`src/rtl/jp_bridge_if.sv`:
```
// ---------------------------------------------------------------------------
// jp_bridge_if
//
// Groups the pad-pin and emulated-joypad signals of jp_bridge. clk_in and
// rst_in stay plain module ports.
//
// Signals:
//   pad_data_in       raw serial data from the pad pin (active-low buttons,
//                     pulled high when no pad is connected)
//   pad_latch_out     pad latch, active-high
//   pad_clk_out       pad shift clock, active-high pulse
//   emu_latch_in      rp2a03 jp_latch
//   emu_clk_in        rp2a03 jpN_clk
//   emu_data_out      emulated serial data toward rp2a03 (0 = pressed)
//   buttons_out[7:0]  committed buttons, 1 = pressed
//                     (A, B, Select, Start, Up, Down, Left, Right)
//   pad_present_out   last committed poll detected a pad
//   frame_strobe_out  one-cycle pulse when a poll commits
//
// Modports:
//   master  the bridge itself
//   slave   its surroundings (pad pins, rp2a03, status consumers)
// ---------------------------------------------------------------------------
interface jp_bridge_if;
    logic       pad_data_in;
    logic       pad_latch_out;
    logic       pad_clk_out;
    logic       emu_latch_in;
    logic       emu_clk_in;
    logic       emu_data_out;
    logic [7:0] buttons_out;
    logic       pad_present_out;
    logic       frame_strobe_out;

    modport master (
        input  pad_data_in,
        input  emu_latch_in,
        input  emu_clk_in,
        output pad_latch_out,
        output pad_clk_out,
        output emu_data_out,
        output buttons_out,
        output pad_present_out,
        output frame_strobe_out
    );

    modport slave (
        output pad_data_in,
        output emu_latch_in,
        output emu_clk_in,
        input  pad_latch_out,
        input  pad_clk_out,
        input  emu_data_out,
        input  buttons_out,
        input  pad_present_out,
        input  frame_strobe_out
    );
endinterface

```
`src/rtl/jp_bridge.sv`:
```
// ---------------------------------------------------------------------------
// jp_bridge
//
// Bridge between a physical NES controller port and the rp2a03 joypad
// inputs. A poller reads the pad at a fixed rate and keeps a clean 8-bit
// button image plus a pad-present flag; an emulated 4021 shift register
// serves rp2a03 reads from that committed image, so CPU reads never touch
// the raw pin.
//
// Parameters:
//   HALF_BIT  clk_in cycles per pad clock half-period
//   POLL_DIV  clk_in cycles between poll starts (>= 20*HALF_BIT)
//
// Ports:
//   clk_in    system clock (clk_25 domain)
//   rst_in    synchronous, active-high reset
//   bus       jp_bridge_if.master (pad pins, emulated joypad, status)
//
// Build option:
//   JP_BRIDGE_DEBOUNCE_EN  when defined, buttons_out only takes a new image
//                          once two consecutive polls sampled the same
//                          8 bits. Undefined: every present poll updates.
// ---------------------------------------------------------------------------
module jp_bridge #(
    parameter int HALF_BIT = 150,
    parameter int POLL_DIV = 416667
) (
    input  logic        clk_in,
    input  logic        rst_in,
    jp_bridge_if.master bus
);

    localparam int PH_W   = (2 * HALF_BIT > 1) ? $clog2(2 * HALF_BIT) : 1;
    localparam int POLL_W = (POLL_DIV > 1) ? $clog2(POLL_DIV) : 1;

    localparam logic [PH_W-1:0]   LATCH_LAST = PH_W'(2 * HALF_BIT - 1);
    localparam logic [PH_W-1:0]   HALF_LAST  = PH_W'(HALF_BIT - 1);
    localparam logic [POLL_W-1:0] POLL_LAST  = POLL_W'(POLL_DIV - 1);

    typedef enum logic [2:0] {
        IDLE,
        LATCH,
        WAIT0,
        CLK_HI,
        CLK_LO,
        COMMIT
    } state_t;

    // -----------------------------------------------------------------------
    // Pad data synchronizer. Resets to 1 so an idle pin reads as "released".
    // -----------------------------------------------------------------------
    logic pad_meta;
    logic pad_sync;

    // NOTE: every clocked register uses non-blocking (<=) assignments so all
    // flops update together from pre-edge values; blocking here would let
    // pad_sync see the new pad_meta in the same edge and collapse the stage.
    always_ff @(posedge clk_in) begin
        if (rst_in) begin
            pad_meta <= 1'b1;
            pad_sync <= 1'b1;
        end else begin
            pad_meta <= bus.pad_data_in;
            pad_sync <= pad_meta;
        end
    end

    // -----------------------------------------------------------------------
    // Free-running poll divider; tick at count 0, so the first tick lands on
    // the first cycle after reset release.
    // -----------------------------------------------------------------------
    logic [POLL_W-1:0] poll_cnt;
    logic              poll_tick;

    always_ff @(posedge clk_in) begin
        if (rst_in) begin
            poll_cnt <= '0;
        end else if (poll_cnt == POLL_LAST) begin
            poll_cnt <= '0;
        end else begin
            poll_cnt <= poll_cnt + POLL_W'(1);
        end
    end

    assign poll_tick = (poll_cnt == '0);

    // -----------------------------------------------------------------------
    // Poll FSM with registered pad outputs and committed status.
    // -----------------------------------------------------------------------
    state_t          state;
    logic [PH_W-1:0] ph_cnt;     // cycles spent in the current phase
    logic [3:0]      bit_cnt;    // index of the next bit to sample
    logic [8:0]      samples;    // shifted in LSB-first; bit0 ends at [0]
    logic            pad_latch;
    logic            pad_clk;
    logic [7:0]      buttons;
    logic            present;
    logic            strobe;
`ifdef JP_BRIDGE_DEBOUNCE_EN
    logic [7:0]      prev_sample; // raw pin image from the previous poll
`endif

    always_ff @(posedge clk_in) begin
        if (rst_in) begin
            state       <= IDLE;
            ph_cnt      <= '0;
            bit_cnt     <= '0;
            samples     <= '1;
            pad_latch   <= 1'b0;
            pad_clk     <= 1'b0;
            buttons     <= '0;
            present     <= 1'b0;
            strobe      <= 1'b0;
`ifdef JP_BRIDGE_DEBOUNCE_EN
            // All-released image, so a pad held down at power-up still
            // needs two matching polls before it shows.
            prev_sample <= '1;
`endif
        end else begin
            strobe <= 1'b0;

            case (state)
                IDLE: begin
                    // Ticks seen in any other state are dropped on purpose.
                    if (poll_tick) begin
                        state     <= LATCH;
                        ph_cnt    <= '0;
                        pad_latch <= 1'b1;
                    end
                end

                LATCH: begin
                    if (ph_cnt == LATCH_LAST) begin
                        state     <= WAIT0;
                        ph_cnt    <= '0;
                        pad_latch <= 1'b0;
                    end else begin
                        ph_cnt <= ph_cnt + PH_W'(1);
                    end
                end

                WAIT0: begin
                    // Bit0 is already on the pin once the pad has latched.
                    if (ph_cnt == HALF_LAST) begin
                        samples <= {pad_sync, samples[8:1]};
                        bit_cnt <= 4'd1;
                        state   <= CLK_HI;
                        ph_cnt  <= '0;
                        pad_clk <= 1'b1;
                    end else begin
                        ph_cnt <= ph_cnt + PH_W'(1);
                    end
                end

                CLK_HI: begin
                    if (ph_cnt == HALF_LAST) begin
                        state   <= CLK_LO;
                        ph_cnt  <= '0;
                        pad_clk <= 1'b0;
                    end else begin
                        ph_cnt <= ph_cnt + PH_W'(1);
                    end
                end

                CLK_LO: begin
                    // Sample at the end of the low phase, well after the pad
                    // has shifted and the synchronizer has settled.
                    if (ph_cnt == HALF_LAST) begin
                        samples <= {pad_sync, samples[8:1]};
                        ph_cnt  <= '0;
                        if (bit_cnt == 4'd8) begin
                            state <= COMMIT;
                        end else begin
                            bit_cnt <= bit_cnt + 4'd1;
                            state   <= CLK_HI;
                            pad_clk <= 1'b1;
                        end
                    end else begin
                        ph_cnt <= ph_cnt + PH_W'(1);
                    end
                end

                COMMIT: begin
                    // A real pad shifts in ground after its 8 buttons, so
                    // bit8 low means a pad is present; the pull-up gives 1.
                    strobe <= 1'b1;
                    state  <= IDLE;
                    if (!samples[8]) begin
                        present <= 1'b1;
`ifdef JP_BRIDGE_DEBOUNCE_EN
                        if (samples[7:0] == prev_sample) begin
                            buttons <= ~samples[7:0];
                        end
`else
                        buttons <= ~samples[7:0];
`endif
                    end else begin
                        present <= 1'b0;
                        buttons <= '0;
                    end
`ifdef JP_BRIDGE_DEBOUNCE_EN
                    prev_sample <= samples[7:0];
`endif
                end

                default: begin
                    state     <= IDLE;
                    pad_latch <= 1'b0;
                    pad_clk   <= 1'b0;
                end
            endcase
        end
    end

    // -----------------------------------------------------------------------
    // Emulated 4021 toward rp2a03. Loads only from committed values, so a
    // commit landing mid-read does not disturb the bits already in flight.
    // -----------------------------------------------------------------------
    logic [7:0] emu_sh;
    logic       emu_fill;    // shifted in after the 8 buttons
    logic       emu_clk_d;

    always_ff @(posedge clk_in) begin
        if (rst_in) begin
            emu_sh    <= 8'hFF;
            emu_fill  <= 1'b1;
            emu_clk_d <= 1'b0;
        end else begin
            emu_clk_d <= bus.emu_clk_in;
            // Latch has priority: a clock edge coinciding with latch high is
            // swallowed, matching a parallel-load 4021.
            if (bus.emu_latch_in) begin
                emu_sh   <= ~buttons;
                emu_fill <= ~present;
            end else if (bus.emu_clk_in && !emu_clk_d) begin
                emu_sh <= {emu_fill, emu_sh[7:1]};
            end
        end
    end

    assign bus.pad_latch_out    = pad_latch;
    assign bus.pad_clk_out      = pad_clk;
    assign bus.emu_data_out     = emu_sh[0];
    assign bus.buttons_out      = buttons;
    assign bus.pad_present_out  = present;
    assign bus.frame_strobe_out = strobe;

endmodule

```
`src/flat_wrapper.sv`:
```
// flat-port wrapper written by rule: the top's interface ports become plain ports
module jp_bridge_flat 
#(
    parameter int HALF_BIT = 150,
    parameter int POLL_DIV = 416667
)
  (clk_in, rst_in, bus_pad_data_in, bus_emu_latch_in, bus_emu_clk_in, bus_pad_latch_out, bus_pad_clk_out, bus_emu_data_out, bus_buttons_out, bus_pad_present_out, bus_frame_strobe_out);
  jp_bridge_if bus_i ();
  input  logic clk_in;
  input  logic rst_in;
  input wire logic [$bits(bus_i.pad_data_in)-1:0] bus_pad_data_in;
  input wire logic [$bits(bus_i.emu_latch_in)-1:0] bus_emu_latch_in;
  input wire logic [$bits(bus_i.emu_clk_in)-1:0] bus_emu_clk_in;
  output wire logic [$bits(bus_i.pad_latch_out)-1:0] bus_pad_latch_out;
  output wire logic [$bits(bus_i.pad_clk_out)-1:0] bus_pad_clk_out;
  output wire logic [$bits(bus_i.emu_data_out)-1:0] bus_emu_data_out;
  output wire logic [$bits(bus_i.buttons_out)-1:0] bus_buttons_out;
  output wire logic [$bits(bus_i.pad_present_out)-1:0] bus_pad_present_out;
  output wire logic [$bits(bus_i.frame_strobe_out)-1:0] bus_frame_strobe_out;
  assign bus_i.pad_data_in = bus_pad_data_in;
  assign bus_i.emu_latch_in = bus_emu_latch_in;
  assign bus_i.emu_clk_in = bus_emu_clk_in;
  assign bus_pad_latch_out = bus_i.pad_latch_out;
  assign bus_pad_clk_out = bus_i.pad_clk_out;
  assign bus_emu_data_out = bus_i.emu_data_out;
  assign bus_buttons_out = bus_i.buttons_out;
  assign bus_pad_present_out = bus_i.pad_present_out;
  assign bus_frame_strobe_out = bus_i.frame_strobe_out;
  jp_bridge #(.HALF_BIT(HALF_BIT), .POLL_DIV(POLL_DIV)) u_core (.clk_in(clk_in), .rst_in(rst_in), .bus(bus_i));
endmodule
```
`config.mk`:
```
export PLATFORM = ihp-sg13g2
export DESIGN_NAME = jp_bridge_flat
export DESIGN_NICKNAME = d
export VERILOG_FILES = /design/src/rtl/jp_bridge_if.sv /design/src/rtl/jp_bridge.sv /design/src/flat_wrapper.sv
export SDC_FILE = /design/constraint.sdc
export NUM_CORES = 1
export LEC_CHECK = 0
export ABC_CLOCK_PERIOD_IN_PS = 1500
export BUFFER_PORTS_ARGS = -buffer_cell sg13g2_buf_4
export CAP_MARGIN = 20
export CORE_UTILIZATION = 46
export CTS_BUF_LIST = sg13g2_buf_4 sg13g2_buf_8 sg13g2_buf_16
export DETAILED_ROUTE_END_ITERATION = 8
export GPL_TIMING_DRIVEN = 1
export SYNTH_ARGS = -nofsm -noshare
export SYNTH_HDL_FRONTEND = slang
export SYNTH_SLANG_ARGS = --single-unit
```
`constraint.sdc`:
```
create_clock -name clk_in -period 1.5 [get_ports clk_in]
set_input_delay 0.225 -clock clk_in [delete_from_list [all_inputs] [get_ports clk_in]]
set_output_delay 0.225 -clock clk_in [all_outputs]
set_load 0.1 [all_outputs]
```
==> reports/results.txt, run 1 <==
TritonCTS clock tree = done
Number of max-fanout violations in the final report = 1
Clock period minus final worst setup slack = 1.34 ns
Share of the clock period used by the worst path = 89.6%
Seq/Total Area, Yosys = 50.1%
Number of placed cells counting well taps = 504
Setup Crit Path Kind = reg2reg
Drt wl/cell = 19.2 um
Antenna diodes = 0
Global placement routability congestion = 0.441
Beginning of the worst register-to-register path = u_core.ph_cnt[0]
Commonest cells after routing, fill and taps aside = sg13g2_dfrbpq_1 (68), sg13g2_tiehi (68), sg13g2_nand2_1 (51), sg13g2_nor2_1 (51)
Placement Rows = 31
Clk buf depth = 2
Fmax = 744 MHz
Synth Warn # = 1
Post-CTS repair timing setup buffer count = 0
Count of non-filler cells in the finished layout = 538
P&R area growth vs syn = 24.5%
TritonCTS sink count = 68
Chip Height = 155 um
Pwr/cell area = 602 nW/um2
Initial antenna violation count = 0
Lkg Pwr = 405 nW
Violations in the final reports = max-fanout violations
Number of distinct library cells after synthesis = 37
Dpl cell area = 7390 um2
Setup-failing EPs final = 0
Worst-margin pin slew = 0.400 ns
Sum of negative setup slack = 0 ns
Seq cells post-synth = 68
Final wirelength = 10.3 mm
Aggregate global routing overflow = 0
Number of gates resized after cts = 0
Final design area excluding fillers = 8280 um2
Worst ir drop on vdd = 12400 uV
Worst setup slack for register-to-register paths = 0.16 ns
Critical path launch point type = register
Number of violations reported at the end of detailed-routing iteration 0 = 200
Final layout net count = 533
Total count of max-transition violations in the final report = 0
Via count of the first global-routing pass = 3044
Detailed-placement wirelength estimate = 7.76 mm
All-layer global routing usage = 6.37%
Average cell area after synthesis = 16.2 um2
Pin count of the biggest net entering global routing = 17
Total of buffers placed on input and output ports = 17
Number of levels the H-tree was split into = 4
Max Cap Violations = 0
Min-Delay Startpoint = u_core.pad_meta
R2R cell count = 6
Worst setup skew after layout = 0.0111 ns
Reg clk slew, reported paths = 0.04 ns
DR pass1 iterations = 4
Die outline width = 155 um
Floorplan Core Area = 14000 um2
Worst Path Max Fanout = 8
Global-route wire length before repair = 17.7 mm
Hold WC Path Type = reg2reg
Root buffer selected by CTS = sg13g2_buf_4
Worst-Skew Late Latency = 0.46 ns
Req. time, crit path = 1.83 ns
Hold-critical path depth = 1
Number of buffers inserted by hold repair at cts = 5
Count of vias placed by the detailed router = 3020
Crit. End Element = register
Unrepaired setup endpoints after global routing = no
Average vias per placed instance = 5.61
Post-route DRC violation count = 0
Data arrival at the endpoint of the critical path = 1.67 ns
Fraction of final layout cells with drive strength greater than 1 = 8.92%
Tapcell count = 0
Ys flop type = sg13g2_dfrbpq_1
Post-synthesis cell area = 6650 um2
Endpoints failing hold = 0
DIE AREA = 24100 um2
Number of clock buffers inserted by TritonCTS = 17
Initial standard-cell utilization of the core = 47.5%
Result of the run = finished, violations left
Cells after synthesis = 411
Worst flop-to-flop path endpoint = u_core.samples[6]
I/O pins = 18
Hold slack = 0.283 ns
End point of the worst hold path = u_core.pad_sync
Relative slew slack = 84.0%
Antenna violation net count after detailed routing = 0
-- flip-flops by register name, summed over array words and instances, names as in the netlist, 3 cells and up --
signal                  flops
u_core.poll_cnt            19
u_core.ph_cnt               9
u_core.samples              9
u_core.bus.buttons_out      8
u_core.emu_sh               8
u_core.bit_cnt              4
u_core.state                3
-- report_power, final --
group,internal (mW),switching [mW],total (mW)
combinational,0.0962,0.161,0.257
sequential,2.41,0.0190,2.43
clock,1.65,0.644,2.30
total,4.16,0.824,4.98
-- logic make-up after synthesis --
kind of cell / synth area share (%)
buf+inv: 4.01
simple gates: 30.2
compound gates: 9.19
flops: 50.1
mux: 2.46
xor+xnor: 3.93
other cells: 0.109
-- cells in the mapped netlist (3+ instances only) --
master	count	area, um2
sg13g2_and2_1	8	72.6
sg13g2_nand2_1	51	370
sg13g2_nor4_2	6	131
sg13g2_inv_1	9	49.0
sg13g2_xor2_1	8	116
sg13g2_or4_1	3	43.5
sg13g2_nand3_1	26	236
sg13g2_xnor2_1	10	145
sg13g2_or2_1	8	72.6
sg13g2_nor3_1	17	154
sg13g2_a21o_1	3	38.1
sg13g2_nor4_1	5	54.4
sg13g2_nand3b_1	6	76.2
sg13g2_mux2_1	9	163
sg13g2_nand4_1	10	109
sg13g2_o21ai_1	26	236
sg13g2_buf_4	3	43.5
sg13g2_and3_1	4	50.8
sg13g2_buf_1	15	109
sg13g2_a21oi_1	30	272
sg13g2_dfrbpq_1	68	3330
sg13g2_nor2b_1	8	72.6
sg13g2_nor2_1	51	370
sg13g2_nand2b_1	8	72.6
-- layer usage --
| metal | vias up | GRT usage [%] | routed length (um) | share of wire [%] |
|---|---|---|---|---|
| Metal4 | 0 | 0 | 243 | 2.4 |
| Metal1 | 1643 | - | - | - |
| Metal2 | 1319 | 16.7 | 5710 | 55 |
| Metal3 | 58 | 9.57 | 4390 | 42 |
| Metal5 | - | 0 | 0 | 0 |
-- stage by stage --
stage	total power, mW	util, %	worst slack [ns]
after CTS	5.03	59.1	0.149
final	4.98	59.1	0.156
after global routing	5.15	59.1	0.0141
after floorplan	2.64	-	0.421
after global placement	2.69	52.8	0.210
after detailed placement	2.70	52.8	0.164
-- worst max path at each step --
| stage | startpoint | endpoint | slack (ns) | cells after the start |
|---|---|---|---|---|
| floorplan | u_core.poll_cnt[3] | u_core.ph_cnt[5] | 0.42 | 5 |
| global placement | u_core.ph_cnt[0] | u_core.samples[1] | 0.21 | 6 |
| detailed placement | u_core.ph_cnt[7] | u_core.samples[6] | 0.16 | 6 |
| CTS | u_core.ph_cnt[0] | u_core.samples[6] | 0.15 | 6 |
| global route | u_core.ph_cnt[0] | u_core.samples[6] | 0.01 | 6 |
| finish | u_core.ph_cnt[0] | u_core.samples[6] | 0.16 | 6 |
-- critical path: stages (launching register included) --
cell             delay, ns
sg13g2_dfrbpq_1       0.25
sg13g2_nor2b_1        0.15
sg13g2_nand4_1        0.24
sg13g2_or3_1          0.26
sg13g2_buf_1          0.16
sg13g2_nand2_1        0.07
sg13g2_nand3_1        0.08
-- layout make-up --
| class | count | area [um2] |
|---|---|---|
| tie cells | 68 | 494 |
| clock inverters | 12 | 65.3 |
| fillers | 741 | 5720 |
| clock buffers | 17 | 740 |
| flip-flops and latches | 68 | 3330 |
| inverters | 9 | 49.0 |
| multi-input cells | 311 | 3050 |
| repair buffers | 53 | 555 |
Note: power is estimated with default switching activity, not from simulation.
==> inputs of run 2 (changes only) <==
Settings changed: MAX_ROUTING_LAYER set to Metal4, SETUP_SLACK_MARGIN set to 0.4.
==> run 2 against run 1 <==
Effect of this change:
- the flow still finishes with violations (max-fanout violations)
- non-clock buffer count rose by 65
- die area did not move
- critical path depth did not move
- setup slack improved by 0.17 ns
- clock power barely moved
==> reports/results.txt, run 2 (same netlist as run 1, synthesis figures left out) <==
Result of the run = finished, violations left (unchanged)
Violations in the final reports = max-fanout violations (unchanged)
Setup-failing EPs final = 0 (unchanged)
DIE AREA = 24100 um2 (unchanged)
Beginning of the worst register-to-register path = u_core.poll_cnt[3] (was u_core.ph_cnt[0])
Largest register FFs = 19 (unchanged)
Data arrival at the endpoint of the critical path = 1.51 ns (was 1.67 ns)
Number of violations reported at the end of detailed-routing iteration 0 = 244 (was 200)
Min-Delay Startpoint = u_core.pad_meta (unchanged)
TritonCTS sink count = 68 (unchanged)
Final design area excluding fillers = 9270 um2 (was 8280 um2)
Max Cap Violations = 0 (unchanged)
DR pass1 iterations = 6 (was 4)
Worst ir drop on vdd = 9310 uV (was 12400 uV)
Crit. End Element = register (unchanged)
Most frequent standard cell in the layout excluding fill and tap cells = sg13g2_tiehi
Chip Height = 155 um (unchanged)
Total of buffers placed on input and output ports = 17 (unchanged)
Pin count of the biggest net entering global routing = 17 (unchanged)
Number of max-fanout violations in the final report = 1 (unchanged)
Detailed-placement wirelength estimate = 7.76 mm (unchanged)
Top register by number of flip-flops = u_core.poll_cnt (unchanged)
All-layer global routing usage = 9.60% (was 6.37%)
Antenna diodes = 0 (unchanged)
Worst-margin pin slew = 0.394 ns (was 0.400 ns)
Final layout net count = 598 (was 533)
Post-route total power = 5.08 mW (was 4.98 mW)
Via count of the first global-routing pass = 3199 (was 3044)
Worst setup skew after layout = 0.00561 ns (was 0.0111 ns)
Metal3 track utilization from global routing = 9.77% (was 9.57%)
Die outline width = 155 um (unchanged)
Number of clock buffers inserted by TritonCTS = 17 (unchanged)
Floorplan Core Area = 14000 um2 (unchanged)
Relative slew slack = 84.3% (was 84.0%)
Drt wl/cell = 20.5 um (was 19.2 um)
Hold WC Path Type = reg2reg (unchanged)
Final wirelength = 12.4 mm (was 10.3 mm)
GRT Max-Usage Layer = Metal2 (unchanged)
Fraction of final layout cells with drive strength greater than 1 = 22.2% (was 8.92%)
Placement Rows = 31 (unchanged)
Initial antenna violation count = 0 (unchanged)
Post-route DRC violation count = 0 (unchanged)
Lkg Pwr = 365 nW (was 405 nW)
GR Layer Usage Metal2 = 18.9% (was 16.7%)
Global placement routability congestion = 0.541 (was 0.441)
Average vias per placed instance = 5.62 (was 5.61)
Clk buf depth = 2 (unchanged)
Fmax = 849 MHz (was 744 MHz)
Fill cell count = 675 (was 741)
Initial standard-cell utilization of the core = 47.5% (unchanged)
Launching instance or port of the critical path = u_core.poll_cnt[3] (was u_core.ph_cnt[0])
Largest registers = u_core.poll_cnt (19), u_core.ph_cnt (9), u_core.samples (9) (unchanged)
Critical path launch point type = register (unchanged)
Endpoints failing hold = 0 (unchanged)
I/O pins = 18 (unchanged)
Root buffer selected by CTS = sg13g2_buf_4 (unchanged)
Commonest cells after routing, fill and taps aside = sg13g2_tiehi (68), sg13g2_buf_1 (65), sg13g2_nor2_1 (47) (was sg13g2_dfrbpq_1 (68), sg13g2_tiehi (68), sg13g2_nand2_1 (51), sg13g2_nor2_1 (51))
Tapcell count = 0 (unchanged)
Clock period minus final worst setup slack = 1.18 ns (was 1.34 ns)
Setup Crit Path Kind = reg2reg (unchanged)
Number of levels the H-tree was split into = 4 (unchanged)
Unrepaired setup endpoints after global routing = yes (was no)
Worst Path Max Fanout = 5 (was 8)
Aggregate global routing overflow = 0 (unchanged)
TritonCTS clock tree = done (unchanged)
Reg clk slew, reported paths = 0.03 ns (was 0.04 ns)
Req. time, crit path = 1.83 ns (about the same)
Metal4 usage in global routing = 0.0569% (was 0%)
Sum of negative setup slack = 0 ns (unchanged)
Share of the clock period used by the worst path = 78.5% (was 89.6%)
Hold slack = 0.283 ns (about the same)
Total count of max-transition violations in the final report = 0 (unchanged)
Pwr/cell area = 548 nW/um2 (was 602 nW/um2)
Dpl cell area = 7390 um2 (unchanged)
P&R area growth vs syn = 39.3% (was 24.5%)
Global-route wire length before repair = 19.2 mm (was 17.7 mm)
Count of vias placed by the detailed router = 3386 (was 3020)
Antenna violation net count after detailed routing = 0 (unchanged)
Worst-Skew Late Latency = 0.46 ns (about the same)
-- run 2: cell count changes in the layout (fill, tap and decap cells not counted), moves of 5 or more --
cell             change
sg13g2_buf_2        +15
sg13g2_nor3_1        -8
sg13g2_nor3_2        +8
sg13g2_buf_8        +20
sg13g2_nand2_2      +11
sg13g2_buf_1        +35
sg13g2_buf_4         -5
sg13g2_dfrbpq_1     -22
sg13g2_dfrbpq_2     +22
sg13g2_nand2_1      -11
-- run 2: repair_timing --
item / 4_1_cts / 5_1_grt
pin swaps: 21 / 47
endpoints found under the setup margin: 57 / 54
hold buffers: 5 / 0
setup buffers: 29 / 36
gates resized for setup: 43 / 57
hold endpoints to repair: 5 / 0
-- run 2: power by group --
part | switching (mW) | internal [mW] | total [mW]
sequential | 0.0197 | 2.41 | 2.43
combinational | 0.186 | 0.157 | 0.344
clock | 0.647 | 1.65 | 2.30
-- run 2: critical path, stage by stage (launching register included) --
cell and delay [ns]:
sg13g2_dfrbpq_2 0.19, sg13g2_buf_8 0.07, sg13g2_nand3_1 0.13, sg13g2_or4_1 0.29
sg13g2_nor4_2 0.18, sg13g2_xnor2_1 0.12, sg13g2_nor2_1 0.07
-- run 2: per-layer routing --
metal   share of wire, %  routed length, um
Metal2                58               7150
Metal4               3.6                442
Metal3                39               4760
Metal5                 0                  0
-- run 2: through the flow --
stage                     util [%]  worst slack, ns  cells
after global routing          66.2            0.253    603
final                         66.2            0.323    603
after detailed placement      52.8            0.164    504
after global placement        52.8            0.210    504
after floorplan                  -            0.421    478
after CTS                     62.3            0.356    567
-- run 2: final timing paths --
check,to,slack [ns],cells past startpoint
worst min-delay path,u_core.pad_sync,0.28,1
worst max register to register,u_core.poll_cnt[18],0.32,6
worst max-delay path,u_core.poll_cnt[18],0.32,6
worst min register to register,u_core.pad_sync,0.28,1
-- run 2: layout make-up --
class,instances,area (um2),area share (%)
Sequential cell,68,3370,36.4
Multi-Input combinational cell,311,3200,34.6
Timing Repair Buffer,118,1340,14.5
Clock buffer,17,740,7.99
Tie cell,68,494,5.32
Clock inverter,12,65.3,0.705
Inverter,9,49.0,0.529
==> inputs of run 3 (changes only) <==
Settings changed: ABC_CLOCK_PERIOD_IN_PS 1500 to 950, PLACE_DENSITY set to 0.67.
Clock period 1.5 ns to 0.95 ns, I/O delays scaled along.
==> run 3 against run 2 <==
Effect of this change:
- the flow finishes with violations (max-fanout violations, negative setup slack)
- die area unchanged
- critical path depth is 3 higher
- clock power grew 60%
- via count is 3.8% higher
- sequential share of layout area shrank 4.2 points
- wire length up 15%
- critical endpoint is now u_core.state[1]
- largest power group unchanged
- highest routed layer unchanged
==> reports/results.txt, run 3 (same netlist as run 1, synthesis figures left out) <==
Result of the run = finished, violations left (unchanged)
Violations in the final reports = max-fanout violations, negative setup slack (was max-fanout violations)
Fraction of final layout cells with drive strength greater than 1 = 31.0% (was 22.2%)
Count of non-filler cells in the finished layout = 664 (was 603)
Antenna violation net count after detailed routing = 0 (unchanged)
Drt wl/cell = 21.4 um (was 20.5 um)
Setup slack after layout = -0.171 ns (was 0.323 ns)
Pin count of the biggest net entering global routing = 17 (unchanged)
Switching part of the total power = 17.5% (was 16.8%)
Commonest cells after routing, fill and taps aside = sg13g2_buf_1 (105), sg13g2_tiehi (68), sg13g2_nand2_1 (41) (was sg13g2_tiehi (68), sg13g2_buf_1 (65), sg13g2_nor2_1 (47))
Clock group share of total power = 45.1% (was 45.3%)
Chip Height = 155 um (unchanged)
Max Cap Violations = 0 (unchanged)
Initial standard-cell utilization of the core = 47.5% (unchanged)
P&R area growth vs syn = 58.5% (was 39.3%)
I/O pins = 18 (unchanged)
Unrepaired setup endpoints after global routing = yes (unchanged)
Global-route wire length before repair = 22.8 mm (was 19.2 mm)
Most frequent standard cell in the layout excluding fill and tap cells = sg13g2_buf_1 (was sg13g2_tiehi)
Hold-critical path depth = 4 (was 1)
Peak per-stage delay on the critical path = 0.20 ns (was 0.29 ns)
Worst Path Max Fanout = 4 (was 5)
Sequential Power Share = 47.2% (was 47.9%)
Total of buffers placed on input and output ports = 17 (unchanged)
Hold slack = 0.0161 ns (was 0.283 ns)
Largest registers = u_core.poll_cnt (19), u_core.ph_cnt (9), u_core.samples (9) (unchanged)
Relative slew slack = 87.1% (was 84.3%)
Power dissipated by switching net loads = 1.42 mW (was 853 uW)
R2R cell count = 9 (was 6)
Number of placed cells counting well taps = 589 (was 504)
Sum of negative setup slack = -5.90 ns (was 0 ns)
Total count of max-transition violations in the final report = 0 (unchanged)
Tapcell count = 0 (unchanged)
Global placement routability congestion = 0.546 (was 0.541)
Placement Rows = 31 (unchanged)
Hold WC Path Type = in2reg (was reg2reg)
Power Internal = 6.73 mW (was 4.22 mW)
Number of max-fanout violations in the final report = 1 (unchanged)
All-layer global routing usage = 11.3% (was 9.60%)
Clock period minus final worst setup slack = 1.12 ns (was 1.18 ns)
Critical path cell sequence = nor2b_2 > nand4_1 > buf_2 > buf_2 > buf_8 > buf_8 > a21oi_1 > a22oi_1 > nor2_1 (was buf_8 > nand3_1 > or4_1 > nor4_2 > xnor2_1 > nor2_1)
Share of the clock period used by the worst path = 118% (was 78.5%)
Pwr/cell area = 774 nW/um2 (was 548 nW/um2)
Count of vias placed by the detailed router = 3513 (was 3386)
Worst-margin pin slew = 0.325 ns (was 0.394 ns)
Worst ir drop on vdd = 26600 uV (was 9310 uV)
Final layout net count = 657 (was 598)
Setup-failing EPs final = 56 (was 0)
Combinational cell fraction of total power = 7.7% (was 6.8%)
Largest register FFs = 19 (unchanged)
Crit. End Element = register (unchanged)
Fmax = 892 MHz (was 849 MHz)
TritonCTS sink count = 68 (unchanged)
Clk buf depth = 2 (unchanged)
Number of clock buffers inserted by TritonCTS = 17 (unchanged)
Antenna diodes = 0 (unchanged)
Final design area excluding fillers = 10500 um2 (was 9270 um2)
Number of violations reported at the end of detailed-routing iteration 0 = 216 (was 244)
Top register by number of flip-flops = u_core.poll_cnt (unchanged)
DIE AREA = 24100 um2 (unchanged)
Setup Crit Path Kind = reg2reg (unchanged)
Critical path launch point type = register (unchanged)
Worst-Skew Late Latency = 0.45 ns (was 0.46 ns)
Buffers plus inverters on the worst setup path = 4 (was 1)
TritonCTS clock tree = done (unchanged)
DR pass1 iterations = 4 (was 6)
Final wirelength = 14.2 mm (was 12.4 mm)
Critical Path Stages = 9 (was 6)
Dpl cell area = 8390 um2 (was 7390 um2)
Post-route DRC violation count = 0 (unchanged)
Aggregate global routing overflow = 0 (unchanged)
Worst slack, placed = -0.182 ns (was 0.164 ns)
Via count of the first global-routing pass = 3620 (was 3199)
Root buffer selected by CTS = sg13g2_buf_4 (unchanged)
Average vias per placed instance = 5.29 (was 5.62)
Endpoints failing hold = 0 (unchanged)
Data arrival at the endpoint of the critical path = 1.45 ns (was 1.51 ns)
Die outline width = 155 um (unchanged)
Number of levels the H-tree was split into = 4 (unchanged)
Req. time, crit path = 1.28 ns (was 1.83 ns)
Floorplan Core Area = 14000 um2 (unchanged)
CP max-delay cell = sg13g2_dfrbpq_2 (was sg13g2_or4_1)
Detailed-placement wirelength estimate = 9.13 mm (was 7.76 mm)
Reg clk slew, reported paths = 0.04 ns (was 0.03 ns)
Lkg Pwr = 317 nW (was 365 nW)
Initial antenna violation count = 0 (unchanged)
Fill cell count = 577 (was 675)
Worst setup skew after layout = 0.00671 ns (was 0.00561 ns)
Category of cells accounting for the largest share of critical-path delay = buffers and inverters (was simple AND/OR/NAND/NOR gates)
[run 3: layout make-up]
class	count	area, um2	share of cell area [%]
Inverter	9	61.7	0.585
Timing Repair Buffer	177	2390	22.7
Sequential cell	68	3390	32.2
Tie cell	68	494	4.68
Multi-Input combinational cell	311	3390	32.1
Clock inverter	14	76.2	0.723
Clock buffer	17	740	7.02
[run 3: worst register-to-register path, stage by stage, from the launching register on]
cell	delay (ns)
sg13g2_dfrbpq_2	0.20
sg13g2_nor2b_2	0.12
sg13g2_nand4_1	0.13
sg13g2_buf_2	0.12
sg13g2_buf_2	0.09
sg13g2_buf_8	0.08
sg13g2_buf_8	0.07
sg13g2_a21oi_1	0.08
sg13g2_a22oi_1	0.07
sg13g2_nor2_1	0.06
[run 3: layer usage]
| metal | global-route usage [%] | share of wire, % | routed length [um] | vias up |
|---|---|---|---|---|
| Metal1 | - | - | - | 1917 |
| Metal5 | - | 0 | 0 | - |
| Metal4 | 0.0759 | 3.8 | 534 | 0 |
| Metal2 | 22.3 | 59 | 8320 | 1510 |
| Metal3 | 11.5 | 38 | 5370 | 86 |
[run 3: what timing repair did]
item | CTS | global route
hold endpoints to repair | 8 | 0
gates resized for setup | 88 | 26
setup buffers | 32 | 8
hold buffers | 4 | 0
pin swaps | 50 | 26
endpoints found under the setup margin | 77 | 79
[run 3: stage by stage]
stage                     power [mW]  utilization (%)
after floorplan                 4.20                -
after global placement          4.35             59.9
after detailed placement        4.36             59.9
after CTS                       8.16             73.6
after global routing            8.40             75.3
final                           8.16             75.3
[run 3: path summary, 6_finish.rpt]
kind,startpoint,end,slack [ns]
worst min-delay path,rst_in,u_core.state[1],0.02
worst max-delay path,u_core.ph_cnt[0],u_core.state[1],-0.17
worst max register to register,u_core.ph_cnt[0],u_core.state[1],-0.17
worst min register to register,u_core.pad_meta,u_core.pad_sync,0.29
[run 3: power by group through the flow]
| stage | sequential, mW | clock [mW] | combinational, mW |
|---|---|---|---|
| floorplan | 3.92 | 0 | 0.287 |
| global placement | 3.88 | 0 | 0.474 |
| detailed placement | 3.88 | 0 | 0.481 |
| CTS | 3.85 | 3.72 | 0.588 |
| global route | 3.85 | 3.87 | 0.678 |
| finish | 3.85 | 3.68 | 0.627 |
